--- config.mk ---
export PLATFORM = asap7
export DESIGN_NAME = oled_frame_streamer
export DESIGN_NICKNAME = d
export VERILOG_FILES = /design/src/rtl/oled_pkg.sv /design/src/rtl/oled_frame_streamer_spi_byte_tx.sv /design/src/rtl/oled_frame_streamer.sv
export SDC_FILE = /design/constraint.sdc
export NUM_CORES = 1
export LEC_CHECK = 0
export BUFFER_PORTS_ARGS = -buffer_cell BUFx2_ASAP7_75t_R
export CAP_MARGIN = 20
export CORE_UTILIZATION = 50
export CORNER = TC
export DETAILED_ROUTE_END_ITERATION = 7
export PLACE_DENSITY = 0.72
export SLEW_MARGIN = 20
export SYNTH_ARGS = -nofsm -noshare
export SYNTH_HDL_FRONTEND = slang
export SYNTH_SLANG_ARGS = --single-unit
export TNS_END_PERCENT = 30
--- constraint.sdc ---
# times in ps, capacitances in fF
create_clock -name clk -period 280 [get_ports clk]
set_input_delay 56 -clock clk [delete_from_list [all_inputs] [get_ports clk]]
set_output_delay 56 -clock clk [all_outputs]
set_load 0.5 [all_outputs]
--- src/rtl/oled_pkg.sv ---
// Shared types and constants for the SSD1306 frame streamer.
package oled_pkg;

    localparam int unsigned FRAME_BYTES = 1024;
    localparam int unsigned BC_W        = $clog2(FRAME_BYTES);
    localparam int unsigned CMD_BYTES   = 6;

    typedef enum logic [1:0] {
        ST_RES_HOLD,
        ST_INIT_CMD,
        ST_WINDOW_CMD,
        ST_DATA
    } state_t;

    typedef enum logic [1:0] {
        TX_GAP,
        TX_LOAD,
        TX_SHIFT
    } tx_state_t;

    // Display off, charge pump on, horizontal addressing, display on.
    localparam logic [0:CMD_BYTES-1][7:0] INIT_CMDS =
        {8'hAE, 8'h8D, 8'h14, 8'h20, 8'h00, 8'hAF};

    // Full-screen column/page window, re-sent at the start of every frame.
    localparam logic [0:CMD_BYTES-1][7:0] WINDOW_CMDS =
        {8'h21, 8'h00, 8'h7F, 8'h22, 8'h00, 8'h07};

    function automatic logic [7:0] cmd_byte(input logic init_sel, input logic [2:0] idx);
        cmd_byte = init_sel ? INIT_CMDS[idx] : WINDOW_CMDS[idx];
    endfunction

endpackage

--- src/rtl/oled_frame_streamer_spi_byte_tx.sv ---
// One SPI mode-0 byte per start: GAP (idle, cs high) -> LOAD -> SHIFT, MSB first.
module spi_byte_tx
    import oled_pkg::*;
#(
    parameter int unsigned CLK_DIV = 4
) (
    input  logic       clk,
    input  logic       reset,
    input  logic       start,
    input  logic [7:0] byte_in,
    input  logic       dc_in,
    output logic       busy,
    output logic       done,
    output logic       oled_sclk,
    output logic       oled_sdin,
    output logic       oled_cs,
    output logic       oled_dc
);

    localparam int unsigned DIV_W = (CLK_DIV > 1) ? $clog2(CLK_DIV) : 1;

    tx_state_t        state;
    tx_state_t        state_nxt;
    logic [DIV_W-1:0] div_cnt;
    logic [2:0]       bit_cnt;
    logic [7:0]       shreg;
    logic             half_end_c;

    assign half_end_c = (div_cnt == DIV_W'(CLK_DIV - 1));

    always_ff @(posedge clk) begin
        if (reset) state <= TX_GAP;
        else       state <= state_nxt;
    end

    always_comb begin
        state_nxt = state;
        case (state)
            TX_GAP:   if (start) state_nxt = TX_LOAD;
            TX_LOAD:  state_nxt = TX_SHIFT;
            TX_SHIFT: if (done) state_nxt = TX_GAP;
            default:  state_nxt = TX_GAP;
        endcase
    end

    // done flags the last SHIFT cycle so the caller can act on the GAP-entry edge.
    always_comb begin
        busy = (state != TX_GAP);
        done = (state == TX_SHIFT) && oled_sclk && half_end_c && (bit_cnt == 3'd7);
    end

    always_ff @(posedge clk) begin
        if (reset) begin
            div_cnt   <= '0;
            bit_cnt   <= '0;
            shreg     <= '0;
            oled_sclk <= 1'b0;
            oled_sdin <= 1'b0;
            oled_cs   <= 1'b1;
            oled_dc   <= 1'b0;
        end else begin
            case (state)
                TX_LOAD: begin
                    shreg     <= byte_in;
                    oled_sdin <= byte_in[7];
                    oled_dc   <= dc_in;
                    oled_cs   <= 1'b0;
                    oled_sclk <= 1'b0;
                    div_cnt   <= '0;
                    bit_cnt   <= '0;
                end
                TX_SHIFT: begin
                    if (!half_end_c) begin
                        div_cnt <= div_cnt + DIV_W'(1);
                    end else begin
                        div_cnt <= '0;
                        if (!oled_sclk) begin
                            oled_sclk <= 1'b1;
                        end else begin
                            oled_sclk <= 1'b0;
                            if (bit_cnt == 3'd7) begin
                                oled_cs <= 1'b1;
                            end else begin
                                bit_cnt   <= bit_cnt + 3'd1;
                                shreg     <= {shreg[6:0], 1'b0};
                                oled_sdin <= shreg[6];
                            end
                        end
                    end
                end
                default: ;
            endcase
        end
    end

endmodule

--- src/rtl/oled_frame_streamer.sv ---
// Continuous SSD1306 128x64 frame refresh over write-only 4-wire SPI.
// OLED_INIT_SEQ_EN compiles in the panel reset hold and init command sequence.
module oled_frame_streamer
    import oled_pkg::*;
#(
    parameter int unsigned CLK_DIV      = 4,
    parameter int unsigned RESET_CYCLES = 1000
) (
    input  logic            clk,
    input  logic            reset,
    input  logic [7:0]      data_to_send,
    output logic [BC_W-1:0] byte_counter,
    output logic            oled_sclk,
    output logic            oled_sdin,
    output logic            oled_cs,
    output logic            oled_dc,
    output logic            oled_res,
    output logic            frame_done
);

    if (CLK_DIV == 0 || RESET_CYCLES == 0) begin : g_param_check
        $error("oled_frame_streamer: CLK_DIV and RESET_CYCLES must be >= 1");
    end

`ifdef OLED_INIT_SEQ_EN
    localparam state_t ST_AFTER_RESET = ST_RES_HOLD;
`else
    localparam state_t ST_AFTER_RESET = ST_WINDOW_CMD;
`endif

    state_t     state;
    state_t     state_nxt;
    logic [2:0] cmd_idx;
    logic       tx_start;
    logic [7:0] tx_byte;
    logic       tx_dc;
    logic       tx_busy;
    logic       tx_done;
    logic       last_cmd_c;
    logic       last_data_c;

    assign last_cmd_c  = (cmd_idx == 3'(CMD_BYTES - 1));
    assign last_data_c = (byte_counter == BC_W'(FRAME_BYTES - 1));

`ifdef OLED_INIT_SEQ_EN
    localparam int unsigned RES_CNT_W = (RESET_CYCLES > 1) ? $clog2(RESET_CYCLES) : 1;

    logic [RES_CNT_W-1:0] res_cnt;
    logic                 res_done_c;

    assign res_done_c = (res_cnt == RES_CNT_W'(RESET_CYCLES - 1));

    always_ff @(posedge clk) begin
        if (reset) begin
            res_cnt  <= '0;
            oled_res <= 1'b0;
        end else if (state == ST_RES_HOLD) begin
            if (res_done_c) oled_res <= 1'b1;
            else            res_cnt  <= res_cnt + RES_CNT_W'(1);
        end
    end
`else
    assign oled_res = 1'b1;
`endif

    always_ff @(posedge clk) begin
        if (reset) state <= ST_AFTER_RESET;
        else       state <= state_nxt;
    end

    always_comb begin
        state_nxt = state;
        case (state)
`ifdef OLED_INIT_SEQ_EN
            ST_RES_HOLD:   if (res_done_c) state_nxt = ST_INIT_CMD;
            ST_INIT_CMD:   if (tx_done && last_cmd_c) state_nxt = ST_WINDOW_CMD;
`endif
            ST_WINDOW_CMD: if (tx_done && last_cmd_c) state_nxt = ST_DATA;
            ST_DATA:       if (tx_done && last_data_c) state_nxt = ST_WINDOW_CMD;
            default:       state_nxt = ST_WINDOW_CMD;
        endcase
    end

    // Next byte is requested while the transmitter idles in GAP, keeping GAP to one cycle.
    always_comb begin
        tx_start = 1'b0;
        tx_byte  = data_to_send;
        tx_dc    = 1'b1;
        case (state)
            ST_INIT_CMD, ST_WINDOW_CMD: begin
                tx_start = !tx_busy;
                tx_byte  = cmd_byte(state == ST_INIT_CMD, cmd_idx);
                tx_dc    = 1'b0;
            end
            ST_DATA:  tx_start = !tx_busy;
            default: ;
        endcase
    end

    always_ff @(posedge clk) begin
        if (reset) begin
            cmd_idx      <= '0;
            byte_counter <= '0;
            frame_done   <= 1'b0;
        end else begin
            frame_done <= 1'b0;
            if (tx_done) begin
                case (state)
                    ST_INIT_CMD, ST_WINDOW_CMD:
                        cmd_idx <= last_cmd_c ? 3'd0 : cmd_idx + 3'd1;
                    ST_DATA: begin
                        byte_counter <= last_data_c ? '0 : byte_counter + BC_W'(1);
                        frame_done   <= last_data_c;
                    end
                    default: ;
                endcase
            end
        end
    end

    spi_byte_tx #(
        .CLK_DIV (CLK_DIV)
    ) u_tx (
        .clk       (clk),
        .reset     (reset),
        .start     (tx_start),
        .byte_in   (tx_byte),
        .dc_in     (tx_dc),
        .busy      (tx_busy),
        .done      (tx_done),
        .oled_sclk (oled_sclk),
        .oled_sdin (oled_sdin),
        .oled_cs   (oled_cs),
        .oled_dc   (oled_dc)
    );

endmodule
--- asap7_excerpts/config.mk ---
# From asap7/config.mk (excerpt)
# A value set with ?= is a default, which the design's own settings replace.
export DONT_USE_CELLS          = *x1p*_ASAP7* *xp*_ASAP7*
export DONT_USE_CELLS          += SDF* ICG*
export PLACE_DENSITY ?= 0.60
export MIN_ROUTING_LAYER       ?= M2
export MIN_CLK_ROUTING_LAYER   ?= M4
export MAX_ROUTING_LAYER       ?= M7
--- asap7_excerpts/tech.lef ---
# From asap7/lef/asap7_tech_1x_201209.lef (excerpt)
LAYER M2
  TYPE ROUTING ;
  DIRECTION HORIZONTAL ;
  WIDTH 0.018 ;
  PITCH 0.045 0.036 ;
END M2
LAYER M3
  TYPE ROUTING ;
  DIRECTION VERTICAL ;
  PITCH 0.036 ;
  WIDTH 0.018 ;
END M3
LAYER M4
  TYPE ROUTING ;
  DIRECTION HORIZONTAL ;
  PITCH 0.048 ;
  WIDTH 0.024 ;
END M4
LAYER M5
  TYPE ROUTING ;
  DIRECTION VERTICAL ;
  PITCH 0.048 ;
  WIDTH 0.024 ;
END M5
LAYER M6
  TYPE ROUTING ;
  DIRECTION HORIZONTAL ;
  PITCH 0.064 ;
  WIDTH 0.032 ;
END M6
LAYER M7
  TYPE ROUTING ;
  DIRECTION VERTICAL ;
  PITCH 0.064 ;
  WIDTH 0.032 ;
  TYPE ROUTING ;
  DIRECTION VERTICAL ;
END M7
# From asap7/lef/asap7sc7p5t_28_R_1x_220121a.lef (excerpt)
SITE asap7sc7p5t
  CLASS CORE ;
  SIZE 0.054 BY 0.270 ;
END asap7sc7p5t
--- asap7_excerpts/setRC.tcl ---
# From asap7/setRC.tcl (excerpt)
# Resistance in kohm and capacitance in fF, per um of wire. Final timing uses extracted values instead.
set_layer_rc -layer M2 -resistance 4.62311E-02 -capacitance 1.84542E-01
set_layer_rc -layer M3 -resistance 3.63251E-02 -capacitance 1.53955E-01
set_layer_rc -layer M4 -resistance 2.03083E-02 -capacitance 1.89434E-01
set_layer_rc -layer M5 -resistance 1.93005E-02 -capacitance 1.71593E-01
set_layer_rc -layer M6 -resistance 1.18619E-02 -capacitance 1.76146E-01
set_layer_rc -layer M7 -resistance 1.25311E-02 -capacitance 1.47030E-01
set_wire_rc -signal -resistance 3.23151E-02 -capacitance 1.73323E-01
set_wire_rc -clock -resistance 5.13971E-02 -capacitance 1.44549E-01
--- asap7_excerpts/cells.lib ---
/* An excerpt, not the whole library; the values are those that the flow read. Cells: for some kinds
   of gate, the type with the most total area after synthesis (run 1). It also covers part of the
   worst setup path after layout (run 1). Delay tables are given for some arcs of that path. The
   other tables are samples, cut to their first index points. Units and nominal conditions, the same
   in each file, are given once. Other cells, attributes and tables are omitted. */
/* asap7/lib/NLDM/asap7sc7p5t_AO_RVT_TT_nldm_211120.lib.gz */
library (asap7sc7p5t_AO_RVT_TT_nldm_211120) {
  delay_model : table_lookup;
  capacitive_load_unit (1,ff);
  leakage_power_unit : "1pW";
  time_unit : "1ps";
  voltage_unit : "1V";
  input_threshold_pct_fall : 50;
  input_threshold_pct_rise : 50;
  nom_temperature : 25;
  nom_voltage : 0.7;
  output_threshold_pct_fall : 50;
  output_threshold_pct_rise : 50;
  slew_lower_threshold_pct_fall : 10;
  slew_lower_threshold_pct_rise : 10;
  slew_upper_threshold_pct_fall : 90;
  slew_upper_threshold_pct_rise : 90;
  operating_conditions (PVT_0P7V_25C) {
    process : 1;
    temperature : 25;
    voltage : 0.7;
  }
  lu_table_template (delay_template_7x7_x1) {
    variable_1 : input_net_transition;
    variable_2 : total_output_net_capacitance;
  }
  cell (AOI21x1_ASAP7_75t_R) {
    area : 0.11664;
    leakage_power () {
      value : 126.959;
    }
    pin (Y) {
      direction : output;
      function : "(!A1 * !B) + (!A2 * !B)";
      timing () {
        related_pin : "A2";
        timing_sense : negative_unate;
        timing_type : combinational;
        cell_rise (delay_template_7x7_x1) {
          index_1 ("5, 10, 20, 40, 80, 160, 320");
          index_2 ("0.36, 0.72, 1.44, 2.88, 5.76, 11.52, 23.04");
          values ( \
            "8.81627, 10.2534, 13.0825, 18.6841, 29.846, 52.1161, 96.6249", \
            "10.205, 11.6247, 14.4887, 20.0967, 31.2791, 53.5571, 98.0454", \
            "12.4691, 14.1163, 17.1697, 22.8172, 33.9947, 56.2696, 100.784", \
            "15.6743, 17.6764, 21.3561, 27.8388, 39.3208, 61.6117, 106.311", \
            "20.0445, 22.7222, 27.3163, 35.4464, 48.9634, 72.4076, 117.14", \
            "26.1347, 29.6034, 35.6474, 46.218, 63.007, 91.2883, 138.723", \
            "35.3782, 39.8761, 47.9934, 61.3944, 83.2175, 118.549, 175.997" \
          );
        }
      }
    }
    pin (A1) {
      direction : input;
      capacitance : 1.11252;
    }
    pin (A2) {
      direction : input;
      capacitance : 0.963289;
    }
    pin (B) {
      direction : input;
      capacitance : 1.13437;
    }
  }
}
/* asap7/lib/NLDM/asap7sc7p5t_INVBUF_RVT_TT_nldm_220122.lib.gz */
library (asap7sc7p5t_INVBUF_RVT_TT_nldm_211120) {
  cell (INVx1_ASAP7_75t_R) {
    area : 0.04374;
    leakage_power () {
      value : 51.1588;
    }
    pin (Y) {
      direction : output;
      function : "!A";
    }
    pin (A) {
      direction : input;
      capacitance : 0.619928;
    }
  }
}
/* asap7/lib/NLDM/asap7sc7p5t_OA_RVT_TT_nldm_211120.lib.gz */
library (asap7sc7p5t_OA_RVT_TT_nldm_211120) {
  power_lut_template (power_template_7x7_x1) {
    variable_1 : input_transition_time;
    variable_2 : total_output_net_capacitance;
  }
  cell (OA211x2_ASAP7_75t_R) {
    area : 0.11664;
    leakage_power () {
      value : 158.446;
    }
    pin (Y) {
      direction : output;
      function : "(A1 * B * C) + (A2 * B * C)";
      internal_power () {
        related_pin : "C";
        when : "(!A1 * A2 * B)";
        rise_power (power_template_7x7_x1) {
          index_1 ("5, 10");
          index_2 ("1.44, 2.88, 5.76");
          values ( \
            "0.182451, 0.188444, 0.196101", \
            "0.18054, 0.186668, 0.194851" \
          );
        }
      }
    }
    pin (A1) {
      direction : input;
      capacitance : 0.488092;
    }
    pin (A2) {
      direction : input;
      capacitance : 0.516908;
    }
    pin (B) {
      direction : input;
      capacitance : 0.393812;
    }
    pin (C) {
      direction : input;
      capacitance : 0.404454;
    }
  }
}
/* asap7/lib/NLDM/asap7sc7p5t_SEQ_RVT_TT_nldm_220123.lib */
library (asap7sc7p5t_SEQ_RVT_TT_nldm_220123) {
  lu_table_template (delay_template_7x7) {
    variable_1 : input_net_transition;
    variable_2 : total_output_net_capacitance;
  }
  power_lut_template (passive_power_template_7x1) {
    variable_1 : input_transition_time;
  }
  cell (DFFHQNx1_ASAP7_75t_R) {
    area : 0.2916;
    leakage_power () {
      value : 229.737;
    }
    pin (QN) {
      direction : output;
      function : "IQN";
      timing () {
        related_pin : "CLK";
        timing_sense : non_unate;
        timing_type : rising_edge;
        cell_fall (delay_template_7x7) {
          index_1 ("5, 10, 20, 40, 80, 160, 320");
          index_2 ("0.72, 1.44, 2.88, 5.76, 11.52, 23.04, 46.08");
          values ( \
            "45.3965, 50.6291, 58.9449, 71.3712, 92.0028, 130.155, 205.035", \
            "47.1353, 52.3665, 60.6831, 73.1098, 93.7363, 131.906, 206.78", \
            "50.4067, 55.6394, 63.9543, 76.3841, 97.0178, 135.181, 210.049", \
            "56.0443, 61.2689, 69.5821, 82.014, 102.663, 140.816, 215.688", \
            "63.7522, 69.0054, 77.3232, 89.7627, 110.403, 148.556, 223.446", \
            "74.2208, 79.4393, 87.7537, 100.194, 120.85, 159.017, 233.905", \
            "88.24, 93.4425, 101.744, 114.199, 134.848, 173.039, 247.907" \
          );
        }
      }
    }
    pin (CLK) {
      direction : input;
      capacitance : 0.474736;
      internal_power () {
        when : "(!D * !QN)";
        fall_power (passive_power_template_7x1) {
          index_1 ("5, 10");
          values ( \
            "0.573837, 0.570405" \
          );
        }
      }
    }
    pin (D) {
      direction : input;
      capacitance : 0.558822;
    }
    ff (IQN,IQNN) {
      clocked_on : "CLK";
      next_state : "!D";
    }
  }
}
/* asap7/lib/NLDM/asap7sc7p5t_SIMPLE_RVT_TT_nldm_211120.lib.gz */
library (asap7sc7p5t_SIMPLE_RVT_TT_nldm_211120) {
  lu_table_template (delay_template_7x7_x1) {
    variable_1 : input_net_transition;
    variable_2 : total_output_net_capacitance;
  }
  cell (OR4x1_ASAP7_75t_R) {
    area : 0.10206;
    leakage_power () {
      value : 88.8269;
    }
    pin (Y) {
      direction : output;
      function : "(A) + (B) + (C) + (D)";
    }
    pin (A) {
      direction : input;
      capacitance : 0.596175;
    }
    pin (B) {
      direction : input;
      capacitance : 0.551855;
    }
    pin (C) {
      direction : input;
      capacitance : 0.547777;
    }
    pin (D) {
      direction : input;
      capacitance : 0.567232;
    }
  }
  cell (OR5x1_ASAP7_75t_R) {
    area : 0.11664;
    pin (Y) {
      direction : output;
      function : "(A) + (B) + (C) + (D) + (E)";
      timing () {
        related_pin : "E";
        timing_sense : positive_unate;
        timing_type : combinational;
        cell_fall (delay_template_7x7_x1) {
          index_1 ("5, 10, 20, 40, 80, 160, 320");
          index_2 ("0.72, 1.44, 2.88, 5.76, 11.52, 23.04, 46.08");
          values ( \
            "45.4282, 49.9858, 57.2298, 69.0952, 89.6148, 127.793, 202.651", \
            "46.5301, 51.051, 58.3369, 70.1981, 90.7104, 128.885, 203.747", \
            "48.4148, 52.9409, 60.2208, 72.0801, 92.6114, 130.787, 205.631", \
            "51.6454, 56.1852, 63.4548, 75.3126, 95.836, 134.026, 208.878", \
            "56.4926, 61.1164, 68.4875, 80.4544, 101.062, 139.182, 214.048", \
            "62.7173, 67.5539, 75.1443, 87.3886, 108.389, 146.953, 221.826", \
            "71.0968, 76.2651, 84.3625, 97.1768, 118.579, 157.382, 232.573" \
          );
        }
      }
    }
    pin (A) {
      direction : input;
      capacitance : 0.516661;
    }
    pin (B) {
      direction : input;
      capacitance : 0.469667;
    }
    pin (C) {
      direction : input;
      capacitance : 0.468006;
    }
    pin (D) {
      direction : input;
      capacitance : 0.468636;
    }
    pin (E) {
      direction : input;
      capacitance : 0.505944;
    }
  }
}
# Cells and area after synthesis (run 1), for the excerpt's cell types
[synth_cells_by_type] cell_type="DFFHQNx1" count=33 total_area_um2=9.623
[synth_cells_by_type] cell_type="OA211x2" count=14 total_area_um2=1.633
[synth_cells_by_type] cell_type="OR4x1" count=14 total_area_um2=1.429
[synth_cells_by_type] cell_type="INVx1" count=32 total_area_um2=1.400
[synth_cells_by_type] cell_type="AOI21x1" count=11 total_area_um2=1.283
[synth_cells_by_type] cell_type="OR5x1" count=1 total_area_um2=0.117
[synth_cells_by_type] cell_type="other types (26)" count=108 total_area_um2=11.402
[synth_cells_by_type] cell_type="all cells" count=213 total_area_um2=26.886

# Cell delays on the worst setup path of the routed design (run 1)
# Extracted parasitics: loads include the wires, and delays are computed at the effective capacitance, not at the whole load.
[layout_launch] path_kind="reg2reg" launch_clock_arrival_ps=50.8
[layout_path_arcs] cell_type="DFFHQNx1" pins="CLK->QN" edges="rise->fall" input_wire_delay_ps=0.0 input_slew_ps=32.0 load_fF=2.03 arc_delay_ps=62.4
[layout_path_arcs] cell_type="OR4x1" pins="A->Y" edges="fall->fall" input_wire_delay_ps=0.1 input_slew_ps=29.7 load_fF=3.43 arc_delay_ps=50.0
[layout_path_arcs] cell_type="OR5x1" pins="E->Y" edges="fall->fall" input_wire_delay_ps=0.7 input_slew_ps=33.9 load_fF=4.57 arc_delay_ps=69.0
[layout_path_arcs] cell_type="OR4x1" pins="D->Y" edges="fall->fall" input_wire_delay_ps=0.7 input_slew_ps=45.4 load_fF=1.05 arc_delay_ps=45.5
[layout_path_arcs] cell_type="AOI21x1" pins="A2->Y" edges="fall->rise" input_wire_delay_ps=0.1 input_slew_ps=17.4 load_fF=0.63 arc_delay_ps=13.0
[layout_path_end] arrival_time_ps=292.4 required_ps=317.1 slack_ps=24.8

==> impl_metrics.json, run 1 <==
{
  "status": "finished, final reports clean",
  "grt_max_degree": 19,
  "synth_compound_area_share_pct": 27.2,
  "firstDrtPassIters": 3,
  "synth_area_leaders": "DFFHQNx1 (36%), OA211x2 (6.1%), OR4x1 (5.3%)",
  "post-synth-top-area-cell": "DFFHQNx1",
  "postCtsSetupRepairBufs": 0,
  "finClkSkew_ps": 4.64,
  "cp.required_ps": 317,
  "relSlewSlack_pct": 60.9,
  "syn_avg_cell_area_um2": 0.126,
  "port_buffers": 24,
  "die-area_um2": 87.1,
  "grt_overflow": 0,
  "fill_cells": 300,
  "worst_pin_slew_ps": 125,
  "final_cell_mix": "DFFHQNx1 (33), INVx1 (32), BUFx2 (30)",
  "grt_pass1_vias": 1798,
  "htree_num_levels": 2,
  "finalPower_uw": 289,
  "r2r_setup_slack_ps": 25,
  "cts-root-buf": "BUFx2",
  "crit_top_cell": "OR4x1",
  "dieWidth_um": 9.33,
  "synth.yosys.seq_area_share_pct": 35.8,
  "detail_route.wl_per_cell_um": 1.63,
  "max_freq_mhz": 3920,
  "holdPathStages": 4,
  "ctsResizeCount": 0,
  "synthesis.nets": 223,
  "rsz0062_at_grt": "false",
  "fin_crit_ps": 255,
  "area_delta_synth_final_pct": 16.1,
  "final_util_pct": 61.0,
  "ir_worst_vdd_mv": 2.20,
  "vias": 1993,
  "ys_seq_elements": 33,
  "tns_ps": 0,
  "synthCells": 213,
  "grt_pass1_wl_um": 804,
  "worstPathMaxFanout": 5,
  "r2r-start": "u_tx.oled_sclk$_SDFFE_PP0P_",
  "clk_path_buf_depth": 2,
  "start_util_pct": 52.5,
  "syn-cell-area_um2": 26.9,
  "fin_nets": 259,
  "yosysUniqueCellTypes": 32,
  "track_usage_pct": 7.13,
  "slowest_stage": "OR5x1",
  "crit_arrival_ps": 292,
  "viasPerCell": 6.60,
  "fin_crit_sh_pct": 91.2,
  "dp_hpwl_um": 368,
  "rows": 26,
  "die_h_um": 9.33,
  "path_buf_inv": 0,
  "p_per_area_mw_per_mm2": 9240,
  "postCtsHoldBufs": 0,
  "tritoncts": "built",
  "hp-class": "input port to register",
  "yosys.area_share.simple_pct": 25.6,
  "routed_wl_um": 491,
  "p_leak_uw": 0.0285,
  "insertion_delay_ps": 52,
  "critPathTopFamily": "simple AND/OR/NAND/NOR gates",
  "hp-start": "data_to_send[0]",
  "finalSetupViolations": 0,
  "finalHoldViolCount": 0,
  "synth_comb_area_leader": "compound AO/OA/AOI/OAI gates",
  "cp-end-kind": "register",
  "hold_ws_ps": 37.1,
  "cap_viol_max_count": 0,
  "r2r_cells": 4,
  "drcViolationCount": 0,
  "design_area_um2": 31.2,
  "num_io_pins": 26,
  "start_kind": "register",
  "yosysWarnings": 1,
  "min_to": "u_tx.shreg[0]$_SDFFE_PP0P_",
  "synth_top_cell_area_share_pct": 35.8,
  "gp_congestion": 0.535,
  "path_clk_slew_ps": 33,
  "core_um2": 51.2,
  "layout-drive-gt1-share_pct": 36.4,
  "numClockSinks": 33,
  "antenna_left": 0,
  "crit_type": "register to register",
  "drt_iter0_drc": 45,
  "placed_cell_area_um2": 30.6,
  "synthXorXnorAreaFrac_pct": 2.44,
  "drv_slew": 0,
  "diodes": 0,
  "cts_buffers": 5,
  "reg2reg_to": "cmd_idx[2]$_SDFFE_PP0P_",
  "cpPeakStageDelay_ps": 69,
  "final_common_cell": "DFFHQNx1",
  "yosys.area_share.adder_pct": 0,
  "path_cells": "OR4x1, OR5x1, OR4x1, AOI21x1"
}
==> power by group <==
part | total [uW] | internal [uW] | switching [uW]
Sequential | 158 | 152 | 5.92
Clock | 78.2 | 29.6 | 48.6
Combinational | 52.1 | 25.0 | 27.1
Total | 289 | 207 | 81.6
==> worst register-to-register path, delay by kind of cell (launching register included) <==
family	cells	stage delay (ps)
and+or+nand+nor	3	166
DFF	1	62
AOI/OAI and AO/OA	1	13
==> state kept, by name (all words and copies together), names as in the netlist <==
register        cells
byte_counter       10
u_tx.shreg          7
cmd_idx             3
u_tx.bit_cnt        3
u_tx.div_cnt        2
u_tx.state          2
frame_done          1
state               1
u_tx.oled_cs        1
u_tx.oled_dc        1
u_tx.oled_sclk      1
u_tx.oled_sdin      1
==> cell usage after synthesis <==
library cell and count:
DFFHQNx1 33, INVx1 32, OA211x2 14, OR4x1 14
AOI21x1 11, OR3x1 11, AO21x1 10, NAND2x1 10
AND3x1 8, BUFx2 8, NOR2x1 8, OAI21x1 8
OR2x2 8, AND2x2 7, AO31x2 4, AND4x1 3
OA21x2 3, XNOR2x2 3, AND3x2 2, AO221x1 2
AOI211x1 2, BUFx6f 2, AND5x1 1, AOI221x1 1
AOI22x1 1, BUFx3 1, NOR3x1 1, OA22x2 1
OA31x2 1, OR5x1 1, TIEHIx1 1, XNOR2x1 1
==> layout make-up <==
class                           count  area (um2)  area share (%)
Clock buffer                        7       0.554            1.77
Clock inverter                      1      0.0729           0.234
Inverter                           32        1.40            4.48
Multi-Input combinational cell    136        14.9            47.6
Sequential cell                    33        9.62            30.8
Tap cell                           52        1.52            4.86
Tie cell                            1      0.0437           0.140
Timing Repair Buffer               40        3.15            10.1
==> stage by stage <==
stage | instances | worst slack (ps)
finish | 302 | 24.8
global route | 302 | 16.4
CTS | 302 | 25.9
detailed placement | 294 | 28.8
global placement | 294 | 31.4
floorplan | 213 | 19.1
==> kinds of logic after synthesis <==
kind of cell / after synthesis
xor+xnor: 4
buf+inv: 43
simple gates: 74
compound gates: 58
flops: 33
other cells: 1
==> worst max-delay path by stage <==
stage                                       from                       to  slack (ps)  depth (start not counted)
floorplan           u_tx.bit_cnt[0]$_SDFFE_PP0P_    state[0]$_SDFFE_PP0P_          19                          6
global placement     u_tx.oled_sclk$_SDFFE_PP0P_  cmd_idx[2]$_SDFFE_PP0P_          31                          4
detailed placement   u_tx.oled_sclk$_SDFFE_PP0P_  cmd_idx[2]$_SDFFE_PP0P_          29                          4
CTS                  u_tx.oled_sclk$_SDFFE_PP0P_  cmd_idx[2]$_SDFFE_PP0P_          26                          4
global route         u_tx.oled_sclk$_SDFFE_PP0P_  cmd_idx[2]$_SDFFE_PP0P_          16                          4
finish               u_tx.oled_sclk$_SDFFE_PP0P_  cmd_idx[2]$_SDFFE_PP0P_          25                          4
==> layer usage <==
metal	vias to the layer above	wire length, um	global-route usage (%)	share of wire [%]
M1	813	-	-	-
M2	1057	195	15.4	40
M3	97	235	13.9	48
M4	26	36	2.48	7.3
M5	0	23	3.03	4.7
M6	0	0	0	0
M7	-	0	0	0
(Power assumes the default switching activity.)
==> run 2, diff against run 1 <==
--- a/config.mk
+++ b/config.mk
@@ -5,6 +5,7 @@
 export SDC_FILE = /design/constraint.sdc
 export NUM_CORES = 1
 export LEC_CHECK = 0
+export ABC_AREA = 1
 export BUFFER_PORTS_ARGS = -buffer_cell BUFx2_ASAP7_75t_R
 export CAP_MARGIN = 20
 export CORE_UTILIZATION = 50
==> run 2 against run 1 <==
  * Utilization is 0.15 points lower
  * Clock skew grew 0.79 ps
  * Non-clock buffer count fell by 1
  * Wire length decreased by 6.9%
  * Via count decreased by 5.2%
  * Count of clock-buffer cells in the layout up 1
  * Die area up 6.1%
  * Sequential cell count unchanged
  * Largest cell class unchanged
  * Largest power group unchanged
==> impl_metrics.json, run 2 <==
{
  "yosys.area_share.adder_pct": 0,
  "wl_m4_um": 36,
  "cap_viol_max_count": 0,
  "cts_buffers": 5,
  "synthCells": 226,
  "cp-end-kind": "register",
  "syn_avg_cell_area_um2": 0.128,
  "area_delta_synth_final_pct": 15.8,
  "p_per_area_mw_per_mm2": 8620,
  "final_common_cell": "DFFHQNx1",
  "async_reset_ff_share_pct": 0,
  "synth_area_leaders": "DFFHQNx1 (33%), AOI21x1 (10%), NOR2x1 (6.0%)",
  "grt_pass1_wl_um": 786,
  "synthXorXnorAreaFrac_pct": 1.66,
  "drv_slew": 0,
  "yosys.area_share.simple_pct": 33.2,
  "fin_crit_sh_pct": 95.2,
  "dieWidth_um": 9.61,
  "crit_type": "register to register",
  "m3_length_um": 207,
  "tritoncts": "built",
  "holdPathStages": 4,
  "syn-cell-area_um2": 29.0,
  "path_clk_slew_ps": 34,
  "largest_reg_flops": 10,
  "drt-m2-wl_um": 198,
  "num_io_pins": 26,
  "drt_iter0_drc": 26,
  "synth_common_cells": "DFFHQNx1 (33), INVx1 (31), AOI21x1 (25)",
  "track_usage_pct": 6.79,
  "yosysUniqueCellTypes": 33,
  "port_buffers": 24,
  "largest_registers": "byte_counter (10), u_tx.shreg (7)",
  "postCtsHoldBufs": 0,
  "routed_wl_um": 457,
  "insertion_delay_ps": 52,
  "relSlewSlack_pct": 74.5,
  "layout-drive-gt1-share_pct": 37.9,
  "rsz0062_at_grt": "false",
  "cp.required_ps": 317,
  "finalSetupViolations": 0,
  "start_util_pct": 52.6,
  "rows": 27,
  "p_leak_uw": 0.0310,
  "clk_path_buf_depth": 2,
  "die_h_um": 9.61,
  "postCtsSetupRepairBufs": 0,
  "synth_compound_area_share_pct": 23.0,
  "viasPerCell": 5.94,
  "firstDrtPassIters": 2,
  "detail_route.wl_per_cell_um": 1.44,
  "crit_arrival_ps": 304,
  "cts-root-buf": "BUFx2",
  "worstPathMaxFanout": 15,
  "dp_hpwl_um": 350,
  "final_cell_mix": "DFFHQNx1 (33), INVx1 (31), BUFx2 (29)",
  "synthesis.nets": 236,
  "synth.yosys.seq_area_share_pct": 33.2,
  "synth_most_common_cell": "DFFHQNx1",
  "gp_congestion": 0.532,
  "grt_pass1_vias": 1796,
  "hold_ws_ps": 41.5,
  "numClockSinks": 33,
  "yosysWarnings": 1,
  "fin_nets": 273,
  "post-synth-top-area-cell": "DFFHQNx1",
  "diodes": 0,
  "core_um2": 55.1,
  "antenna_left": 0,
  "drcViolationCount": 0,
  "ys.flop_type": "DFFHQNx1",
  "r2r_cells": 7,
  "top_register": "byte_counter",
  "ys_seq_elements": 33,
  "ctsResizeCount": 0,
  "hp-class": "input port to register",
  "ir_worst_vdd_mv": 2.09,
  "worst_pin_slew_ps": 81.5,
  "finClkSkew_ps": 5.42,
  "start_kind": "register",
  "tns_ps": 0,
  "synth_top_cell_area_share_pct": 33.2,
  "synth_comb_area_leader": "simple AND/OR/NAND/NOR gates",
  "max_freq_mhz": 3750,
  "fin_crit_ps": 266,
  "grt_max_degree": 20,
  "status": "finished, final reports clean",
  "die-area_um2": 92.4,
  "vias": 1889,
  "finalHoldViolCount": 0,
  "grt_overflow": 0,
  "htree_num_levels": 2
}
-- run 2: report_power, final --
part,internal (uW),total [uW],switching [uW]
sequential,146,148,2.83
clock,46.0,93.9,47.9
combinational,18.5,46.7,28.2
-- run 2: worst paths after layout --
path / endpoint / start / slack [ps]
hold / removal: u_tx.shreg[0]$_SDFFE_PP0P_ / data_to_send[0] / 42
setup reg to reg: u_tx.oled_sdin$_SDFFE_PP0P_ / u_tx.state[0]$_SDFFE_PP0P_ / 14
hold reg to reg: u_tx.bit_cnt[2]$_SDFFE_PP0P_ / u_tx.bit_cnt[2]$_SDFFE_PP0P_ / 52
setup / recovery: u_tx.oled_sdin$_SDFFE_PP0P_ / u_tx.state[0]$_SDFFE_PP0P_ / 14
-- run 2: critical path: stages, from the launching register on --
cell and delay [ps]:
DFFHQNx1 71, NAND2x2 42, NOR2x2 25, NOR2x2 17, NOR2x2 35, INVx1 31, NAND2x1 14, AOI21x1 13
-- run 2: stage by stage --
step	setup WS, ps	utilization, %	cell area, um2	instances	power (uW)
floorplan	35.7	-	29.0	226	194
global route	3.89	60.8	33.5	318	298
detailed placement	20.4	59.4	32.7	310	201
global placement	25.5	59.4	32.7	310	201
finish	13.6	60.8	33.5	318	289
CTS	15.1	60.8	33.5	318	291
-- run 2: logic make-up (layout without fill, tap and decap cells) --
kind of cell              Yosys count  after routing
AOI/OAI and AO/OA                  58             58
xor gates and xnor gates            3              3
buffers and inverters              44             82
DFF                                33             33
other                               1              1
and+or+nand+nor                    87             87
-- run 2: layout make-up --
type | count | area (um2)
Fill cell | 312 | 21.6
Multi-Input combinational cell | 148 | 16.8
Sequential cell | 33 | 9.62
Timing Repair Buffer | 39 | 3.06
Inverter | 35 | 1.65
Tap cell | 54 | 1.57
Clock buffer | 8 | 0.802
Tie cell | 1 | 0.0437
-- run 2: layer usage --
| layer | share of wire (%) | global-route usage, % | vias to the layer above |
|---|---|---|---|
| M7 | 0 | 0 | - |
| M6 | 0 | 0 | 0 |
| M5 | 3.1 | 2.10 | 0 |
| M4 | 7.9 | 2.55 | 20 |
| M3 | 45 | 12.0 | 78 |
| M2 | 43 | 16.6 | 1000 |
| M1 | - | - | 791 |
==> run 3, diff against run 2 <==
--- a/config.mk
+++ b/config.mk
@@ -5,13 +5,13 @@
 export SDC_FILE = /design/constraint.sdc
 export NUM_CORES = 1
 export LEC_CHECK = 0
-export ABC_AREA = 1
 export BUFFER_PORTS_ARGS = -buffer_cell BUFx2_ASAP7_75t_R
 export CAP_MARGIN = 20
+export CORE_ASPECT_RATIO = 0.6
 export CORE_UTILIZATION = 50
 export CORNER = TC
 export DETAILED_ROUTE_END_ITERATION = 7
-export PLACE_DENSITY = 0.72
+export PLACE_DENSITY = 0.83
 export SLEW_MARGIN = 20
 export SYNTH_ARGS = -nofsm -noshare
 export SYNTH_HDL_FRONTEND = slang
==> run 3 against run 2 <==
  * Register-to-register slack lost 3 ps
  * Highest routed layer unchanged
  * Utilization is 0.19 points higher
  * Combinational power grew 8.1%
  * Critical endpoint is now u_tx.shreg[2]$_SDFFE_PP0P_
  * Maximum frequency decreased by 1.1%
  * Final cell count fell by 9.7%
  * Critical path depth fell by 3
  * First-iteration DRC count grew to 2.7 times the previous value
  * Design area fell by 7.7%
  * Largest power group unchanged
  * Sequential share of layout area up 2.4 points
  * Clock power increased by 21%
==> impl_metrics.json, run 3 (same netlist as run 1, synthesis figures left out) <==
{
  "routed_wl_um": 506,
  "seq_area_um2": 9.62,
  "rsz0062_at_grt": "false",
  "numClockSinks": 33,
  "p_leak_uw": 0.0285,
  "fin_cells": 287,
  "grt_pass1_vias": 1831,
  "crit_arrival_ps": 322,
  "finalHoldViolCount": 0,
  "crit_type": "register to register",
  "vias": 2047,
  "track_usage_pct": 7.33,
  "r2r_cells": 4,
  "port_buffers": 24,
  "largest_reg_flops": 10,
  "path_clk_slew_ps": 37,
  "p_per_area_mw_per_mm2": 10500,
  "firstDrtPassIters": 3,
  "seqPwrFrac_pct": 49.1,
  "largest_registers": "byte_counter (10), u_tx.shreg (7)",
  "pwr-share-comb_pct": 15.6,
  "tritoncts": "built",
  "status": "finished, final reports clean",
  "hp-class": "input port to register",
  "fin_crit_sh_pct": 96.3,
  "start_util_pct": 53.0,
  "dp_hpwl_um": 386,
  "worstPathMaxFanout": 11,
  "diodes": 0,
  "insertion_delay_ps": 54,
  "final_cell_mix": "DFFHQNx1 (33), INVx1 (32), BUFx2 (29)",
  "top_register": "byte_counter",
  "grt_overflow": 0,
  "internal_power_uw": 238,
  "drv_slew": 0,
  "start_kind": "register",
  "relSlewSlack_pct": 61.5,
  "num_io_pins": 26,
  "cts-root-buf": "BUFx2",
  "cp-end-kind": "register",
  "htree_num_levels": 2,
  "cts_buffers": 5,
  "grt_max_degree": 19,
  "postCtsSetupRepairBufs": 0,
  "ir_worst_vdd_mv": 3.10,
  "drt_iter0_drc": 71,
  "placed_cells": 279,
  "tns_ps": 0,
  "die_h_um": 7.68,
  "hold_ws_ps": 33.8,
  "die-area_um2": 88.1,
  "layout-drive-gt1-share_pct": 35.6,
  "clk_path_buf_depth": 2,
  "ctsResizeCount": 0,
  "max_freq_mhz": 3710,
  "finClkSkew_ps": 5.84,
  "fill_cells": 260,
  "detail_route.wl_per_cell_um": 1.76,
  "multi_input_area_um2": 14.9,
  "fin_nets": 256,
  "viasPerCell": 7.13,
  "finalSetupViolations": 0,
  "p_switching_uw": 86.5,
  "drcViolationCount": 0,
  "area_delta_synth_final_pct": 15.2,
  "holdPathStages": 4,
  "worst_pin_slew_ps": 123,
  "switching_share_pct": 26.7,
  "cp.required_ps": 332,
  "gp_congestion": 0.553,
  "p_clk_share_pct": 35.3,
  "fin_crit_ps": 270,
  "postCtsHoldBufs": 0,
  "dieWidth_um": 11.5,
  "final_common_cell": "DFFHQNx1",
  "grt_pass1_wl_um": 837,
  "rows": 20,
  "core_um2": 50.7,
  "cap_viol_max_count": 0,
  "antenna_left": 0
}
run 3: cell count changes in the layout (fill, tap and decap cells not counted), moves of 8 or more:
cell / change
NAND2x2: -10
NOR2x2: -8
NOR2x1: -12
OA211x2: +13
OR3x1: +8
AOI21x1: -14
OR4x1: +14
run 3: area by class of cell:
cell class | instances | area share [%]
Multi-Input combinational cell | 136 | 48.0
Sequential cell | 33 | 31.1
Clock buffer | 7 | 2.97
Timing Repair Buffer | 37 | 9.32
Tie cell | 1 | 0.141
Inverter | 32 | 4.52
Clock inverter | 1 | 0.235
Tap cell | 40 | 3.77
run 3: layer usage:
| layer | share of wire [%] | global-route usage [%] | up-vias | wire (um) |
|---|---|---|---|---|
| M7 | 0 | 0 | - | 0 |
| M6 | 0 | 0 | 0 | 0 |
| M5 | 2.8 | 2.16 | 0 | 14 |
| M4 | 12 | 2.51 | 27 | 59 |
| M3 | 42 | 13.0 | 138 | 214 |
| M2 | 43 | 18.3 | 1076 | 217 |
| M1 | - | - | 806 | - |
run 3: worst paths after layout:
kind                                 to  slack, ps                  startpoint
max          u_tx.shreg[2]$_SDFFE_PP0P_         10  u_tx.state[1]$_SDFFE_PP0P_
min          u_tx.shreg[0]$_SDFFE_PP0P_         34             data_to_send[0]
max reg2reg  u_tx.shreg[2]$_SDFFE_PP0P_         10  u_tx.state[1]$_SDFFE_PP0P_
min reg2reg  u_tx.shreg[0]$_SDFFE_PP0P_         69  u_tx.shreg[0]$_SDFFE_PP0P_
run 3: worst max-delay path: stages, from the launching register on:
cell and delay [ps]:
DFFHQNx1 83, XNOR2x1 34, AO221x1 65, OR4x1 47
OA211x2 36
run 3: per-stage QoR:
step	setup WS [ps]	total power, uW	instance area [um2]	utilization [%]
after floorplan	19.1	204	26.9	-
after global placement	20.9	215	30.0	59.1
after detailed placement	18.9	215	30.0	59.1
after CTS	14.0	323	31.0	61.0
after global routing	6.59	331	31.0	61.0
final	10.5	324	31.0	61.0
run 3: power by group through the flow:
stage	combinational [uW]	clock, uW	sequential [uW]
2_1_floorplan	40.7	0	164
3_3_place_gp	49.5	0	165
3_5_place_dp	49.8	0	166
4_1_cts	50.0	114	159
5_1_grt	52.7	118	160
6_report	50.5	114	159
